===== src/rtl/vga_frame_sequencer.sv =====
// 640x480@60 raster timing, pixel-stage enables/coordinates and frame-store arbitration.
// Latency: enables/coords/frame_tick 1 cycle from counters, syncs 2 cycles; arbiter outputs registered.
// Backpressure: none on the raster; game writes wait (PENDING) until the vertical blanking window.
module vga_frame_sequencer #(
   parameter int H_ACTIVE  = 640,
   parameter int H_FP      = 16,
   parameter int H_SYNC    = 96,
   parameter int H_BP      = 48,
   parameter int V_ACTIVE  = 480,
   parameter int V_FP      = 10,
   parameter int V_SYNC    = 2,
   parameter int V_BP      = 33,
   parameter int SCORE_H   = 40,
   parameter int COORD_BIT = 10
) (
   input  logic                 clock_25,
   input  logic                 reset,
   input  logic                 game_running,
   input  logic                 update_req,
   input  logic                 update_done,
   output logic                 update_grant,
   output logic                 update_overrun,
   output logic                 hsync,
   output logic                 vsync,
   output logic                 display_area,
   output logic                 game_enable,
   output logic                 score_time_enable,
   output logic [COORD_BIT-1:0] pixel_x,
   output logic [COORD_BIT-1:0] pixel_y,
   output logic                 frame_tick
);

   localparam int H_TOTAL = H_ACTIVE + H_FP + H_SYNC + H_BP;
   localparam int V_TOTAL = V_ACTIVE + V_FP + V_SYNC + V_BP;

   localparam logic [COORD_BIT-1:0] H_ACT_C   = COORD_BIT'(H_ACTIVE);
   localparam logic [COORD_BIT-1:0] H_SS_C    = COORD_BIT'(H_ACTIVE + H_FP);
   localparam logic [COORD_BIT-1:0] H_SE_C    = COORD_BIT'(H_ACTIVE + H_FP + H_SYNC);
   localparam logic [COORD_BIT-1:0] H_LAST_C  = COORD_BIT'(H_TOTAL - 1);
   localparam logic [COORD_BIT-1:0] V_ACT_C   = COORD_BIT'(V_ACTIVE);
   localparam logic [COORD_BIT-1:0] V_SS_C    = COORD_BIT'(V_ACTIVE + V_FP);
   localparam logic [COORD_BIT-1:0] V_SE_C    = COORD_BIT'(V_ACTIVE + V_FP + V_SYNC);
   localparam logic [COORD_BIT-1:0] V_LAST_C  = COORD_BIT'(V_TOTAL - 1);
   localparam logic [COORD_BIT-1:0] SCORE_C   = COORD_BIT'(SCORE_H);

   typedef enum logic [1:0] {
      ST_IDLE,
      ST_PENDING,
      ST_GRANTED
   } arb_state_t;

   logic [COORD_BIT-1:0] h_cnt_q, h_cnt_d;
   logic [COORD_BIT-1:0] v_cnt_q, v_cnt_d;

   logic                 display_area_q, display_area_d;
   logic                 game_enable_q, game_enable_d;
   logic                 score_time_enable_q, score_time_enable_d;
   logic [COORD_BIT-1:0] pixel_x_q, pixel_x_d;
   logic [COORD_BIT-1:0] pixel_y_q, pixel_y_d;
   logic                 frame_tick_q, frame_tick_d;
   logic                 hsync_s1_q, hsync_s1_d;
   logic                 vsync_s1_q, vsync_s1_d;
   logic                 hsync_q, hsync_d;
   logic                 vsync_q, vsync_d;

   arb_state_t           state_q;
   logic                 update_grant_q;
   logic                 update_overrun_q;

   logic                 visible;
   logic                 in_score;
   logic                 grant_ok;
   logic                 window_open;
   logic                 frame_end;

   always_comb begin
      h_cnt_d = h_cnt_q + 1'b1;
      v_cnt_d = v_cnt_q;
      if (h_cnt_q == H_LAST_C) begin
         h_cnt_d = '0;
         v_cnt_d = (v_cnt_q == V_LAST_C) ? '0 : v_cnt_q + 1'b1;
      end
   end

   always_comb begin
      visible             = (h_cnt_q < H_ACT_C) && (v_cnt_q < V_ACT_C);
      in_score            = v_cnt_q < SCORE_C;
      display_area_d      = visible;
      pixel_x_d           = visible ? h_cnt_q : '0;
      pixel_y_d           = visible ? v_cnt_q : '0;
      score_time_enable_d = visible && in_score;
      game_enable_d       = visible && !in_score && game_running;
      frame_tick_d        = (h_cnt_q == '0) && (v_cnt_q == V_ACT_C);
      hsync_s1_d          = !((h_cnt_q >= H_SS_C) && (h_cnt_q < H_SE_C));
      vsync_s1_d          = !((v_cnt_q >= V_SS_C) && (v_cnt_q < V_SE_C));
      // Second sync stage lines the syncs up with the registered colour output.
      hsync_d             = hsync_s1_q;
      vsync_d             = vsync_s1_q;
   end

   always_ff @(posedge clock_25) begin
      if (reset) begin
         h_cnt_q             <= '0;
         v_cnt_q             <= '0;
         display_area_q      <= 1'b0;
         game_enable_q       <= 1'b0;
         score_time_enable_q <= 1'b0;
         pixel_x_q           <= '0;
         pixel_y_q           <= '0;
         frame_tick_q        <= 1'b0;
         hsync_s1_q          <= 1'b1;
         vsync_s1_q          <= 1'b1;
         hsync_q             <= 1'b1;
         vsync_q             <= 1'b1;
      end else begin
         h_cnt_q             <= h_cnt_d;
         v_cnt_q             <= v_cnt_d;
         display_area_q      <= display_area_d;
         game_enable_q       <= game_enable_d;
         score_time_enable_q <= score_time_enable_d;
         pixel_x_q           <= pixel_x_d;
         pixel_y_q           <= pixel_y_d;
         frame_tick_q        <= frame_tick_d;
         hsync_s1_q          <= hsync_s1_d;
         vsync_s1_q          <= vsync_s1_d;
         hsync_q             <= hsync_d;
         vsync_q             <= vsync_d;
      end
   end

   // The last blanking line is excluded so a fresh grant always has at least a line to work in.
   assign grant_ok    = (v_cnt_q >= V_ACT_C) && (v_cnt_q != V_LAST_C);
   assign window_open = (v_cnt_q == V_ACT_C) && (h_cnt_q == '0);
   assign frame_end   = (v_cnt_q == V_LAST_C) && (h_cnt_q == H_LAST_C);

   always_ff @(posedge clock_25) begin
      if (reset) begin
         state_q          <= ST_IDLE;
         update_grant_q   <= 1'b0;
         update_overrun_q <= 1'b0;
      end else begin
         update_overrun_q <= 1'b0;
         case (state_q)
            ST_IDLE: begin
               if (update_req) begin
                  if (grant_ok) begin
                     state_q        <= ST_GRANTED;
                     update_grant_q <= 1'b1;
                  end else begin
                     state_q <= ST_PENDING;
                  end
               end
            end
            ST_PENDING: begin
               if (!update_req) begin
                  state_q <= ST_IDLE;
               end else if (window_open) begin
                  state_q        <= ST_GRANTED;
                  update_grant_q <= 1'b1;
               end
            end
            ST_GRANTED: begin
               // A request still held after release or revoke waits for the next frame's window.
               if (update_done || !update_req) begin
                  update_grant_q <= 1'b0;
                  state_q        <= update_req ? ST_PENDING : ST_IDLE;
               end else if (frame_end) begin
                  update_grant_q   <= 1'b0;
                  update_overrun_q <= 1'b1;
                  state_q          <= ST_PENDING;
               end
            end
            default: begin
               state_q        <= ST_IDLE;
               update_grant_q <= 1'b0;
            end
         endcase
      end
   end

   assign update_grant      = update_grant_q;
   assign update_overrun    = update_overrun_q;
   assign hsync             = hsync_q;
   assign vsync             = vsync_q;
   assign display_area      = display_area_q;
   assign game_enable       = game_enable_q;
   assign score_time_enable = score_time_enable_q;
   assign pixel_x           = pixel_x_q;
   assign pixel_y           = pixel_y_q;
   assign frame_tick        = frame_tick_q;

endmodule


===== config.mk =====
export PLATFORM = ihp-sg13g2
export DESIGN_NAME = vga_frame_sequencer
export DESIGN_NICKNAME = d
export VERILOG_FILES = /design/src/rtl/vga_frame_sequencer.sv
export SDC_FILE = /design/constraint.sdc
export NUM_CORES = 1
export LEC_CHECK = 0
export ABC_AREA = 1
export BUFFER_PORTS_ARGS = -buffer_cell sg13g2_buf_4
export CAP_MARGIN = 30
export CORE_MARGIN = 30
export CORE_UTILIZATION = 47
export DETAILED_ROUTE_END_ITERATION = 10
export PLACE_DENSITY = 0.65
export SYNTH_ARGS = -nofsm -noshare
export SYNTH_HDL_FRONTEND = slang
export SYNTH_SLANG_ARGS = --single-unit

===== constraint.sdc =====
create_clock -name clock_25 -period 1.4 [get_ports clock_25]
set_input_delay 0.14 -clock clock_25 [delete_from_list [all_inputs] [get_ports clock_25]]
set_output_delay 0.14 -clock clock_25 [all_outputs]
set_load 0.05 [all_outputs]

==> run metrics <==
Worst EP arrival=1.35 ns; Die Ht=roughly 150 µm; clock sinks=52; cell count after placement=approximately 340; DR vias/cell=4.89; sequential element share of the synthesized area=about 62%; TritonCTS clock tree=done; post-synthesis register bit count=52; First-pass DRT Iterations=4; vias after detailed routing=1717; fin. max-slew vios=0; # setup viols final=0; final hold vios=0; Hold Path Class=in2reg; CP dominant cell by count=nand2_2; Worst Setup SP=h_cnt_q[5]; crit path buf inv count=1; WL/cell=around 19 µm; Port Buf Inserts=32; Cell Chain, Critical Path=inv_1, nand3_1, nor2_1, nor2b_2, nand2_2, nor3_2, nand2_2, xnor2_1, nor2_2; part of the cycle the worst path needs=88.1%; R2R cell count=9; FMAX=811 MHz; synth unique cells=26; Post-route DRC=0; DRC marker count from the first detailed-route iteration=90; Post-DP HPWL=roughly 5300 µm; slowest stage delay, CP=around 0.21 ns; Syn Area/Cell=roughly 17 µm²; die area=roughly 24000 µm²; Worst Tran Pin Value=0.320 ns; Max-cap violations=0; Finished Cell Area=5170 µm²; Startpoint Class=flip-flop; critical path depth=9; FF-to-FF End=v_cnt_q[9]; pin count of the biggest net entering global routing=9; status=finished, final reports clean; Post-Route Setup TNS=0 ns; pwr dens=529 nW/µm²; cell count after synthesis=245; CTS Hold Buffers Added=0; fin crit period=1.23 ns; filler cell count=between 400 and 500; CTS max path bufs=2; Critical Path End Type=flip-flop; Clk Latency, worst-skew pair=0.24 ns; Leak=between 0.2 and 0.25 µW; vias in the first global route=about 1.7k; IO Count=33; Synth Warn #=1; H-tree levels=3; first-pass GRT wire length=approximately 10000 µm; critical path type=reg2reg; antenna violations before repair=0; worst vdd ir=roughly 0.0044 V; worst-path fanout max=6; Critical R2R Launch=h_cnt_q[5]; largest cells by area after synthesis=dfrbpq_1, nor2_1, inv_1; fin cells=about 350; Crit-path slowest cell=dfrbpq_1; family with the most delay on the worst path=simple AND/OR/NAND/NOR gates; Cell Rows=24; Final ANT Viol Nets=0; antenna cells=0; root buffer cell=buf_4; # Taps=0; Core Area=8450 µm²; Placed Area=roughly 5000 µm²; clock skew=slightly above 0.007 ns; CTS buffer count=9; Reg2Reg Setup Slack=0.17 ns; Nets=roughly 350; Total GRT Usage=~4.0%; RSZ-0062 raised after global routing=no; clock-pin slew on the worst setup and hold paths=approximately 0.05 ns; final wirelength=~6700 µm; Area growth syn-to-layout=26.0%; synthesized cell area=roughly 4000 µm²; initial cell density of the core=between 40% and 50%; critical path capture point=v_cnt_q[9]; area leader, netlist=dfrbpq_1; max-fanout violation count=0; Final GP Congestion=0.491; CP required=around 1.5 ns; grt total ovfl=0; Worst slew margin=~87%; top cell type's share of synthesized area=between 60% and 70%; share of layout cells above drive strength 1=16.0%; Die Wd=around 150 µm
cell usage in the layout, fill, tap and decap left out, drive strengths merged:
cell | Yosys | layout
a21oi | 11 | 11
a22oi | 1 | 1
and2 | 3 | 3
and3 | 1 | 1
buf | 4 | 55
dfrbpq | 52 | 52
inv | 34 | 38
nand2 | 28 | 28
nand2b | 4 | 4
nand3 | 14 | 14
nand4 | 3 | 3
nor2 | 51 | 51
nor2b | 8 | 8
nor3 | 19 | 19
nor4 | 3 | 3
o21ai | 5 | 5
tiehi | 1 | 52
tielo | 1 | 1
xnor2 | 2 | 2
cells in the mapped netlist, drive strengths merged:
cell type	number
a21oi	11
a22oi	1
and2	3
and3	1
buf	4
dfrbpq	52
inv	34
nand2	28
nand2b	4
nand3	14
nand4	3
nor2	51
nor2b	8
nor3	19
nor4	3
o21ai	5
tiehi	1
tielo	1
xnor2	2
state kept, by name, indices dropped and copies added (netlist names), 2 cells and up:
name and flops:
h_cnt_q 10, pixel_x 10, pixel_y 10, v_cnt_q 10
state_q 2
where the power goes:
part / switching, µW / internal [µW]
clock network: 301 / 245
logic: 99.1 / 56.6
registers: 13.0 / 2020
total: 414 / 2320
worst min path at each step:
stage / from / endpoint / slack [ns] / cells past startpoint
after floorplan: update_done / update_overrun / 0.20 / 1
after global placement: vsync_d / vsync / 0.26 / 1
after detailed placement: vsync_d / vsync / 0.26 / 1
after CTS: update_done / update_overrun / 0.03 / 2
after global routing: update_done / update_overrun / 0.02 / 2
final: update_done / update_overrun / 0.04 / 2
final cells by class:
class	count	area (µm²)	share of cell area [%]
clock buffers	9	131	2.53
clock inverters	4	21.8	0.421
inverters	34	198	3.82
multi-input cells	153	1320	25.4
flip-flops and latches	52	2550	49.3
tie cells	53	385	7.44
repair buffers	46	570	11.0
routing by layer:
| metal | vias to the layer above | track usage, % | share of wire, % | wire length (µm) |
|---|---|---|---|---|
| Metal5 | - | 0 | 0 | 0 |
| Metal1 | 975 | - | - | - |
| Metal4 | 0 | 0 | 1.5 | 100 |
| Metal3 | 16 | 6.57 | 46 | 3040 |
| Metal2 | 726 | 9.55 | 53 | 3510 |
repair_timing:
item,CTS,global route
gates resized for setup,0,3
hold endpoints to repair,0,0
setup buffers,0,2
endpoints found under the setup margin,0,3
cells by family after synthesis:
logic type | synth area share [%]
xor+xnor | 0.707
buf+inv | 5.53
compound gates | 3.93
other cells | 0.354
flops | 62.1
simple gates | 27.4
worst register-to-register path, stage by stage (launching register included):
cell	delay (ns)
dfrbpq_1	0.21
inv_1	0.10
nand3_1	0.09
nor2_1	0.07
nor2b_2	0.19
nand2_2	0.10
nor3_2	0.12
nand2_2	0.08
xnor2_1	0.11
nor2_2	0.05
through the flow:
stage	util [%]	setup slack, ns	hold WS (ns)	power [µW]
finish	61.2	0.167	0.0406	2740
global route	61.2	0.00885	0.0182	2830
CTS	61.0	0.128	0.0306	2770
detailed placement	59.2	0.147	0.256	2220
global placement	59.2	0.148	0.259	2220
floorplan	-	0.193	0.201	2170
Power figures use the tool's default switching activity.
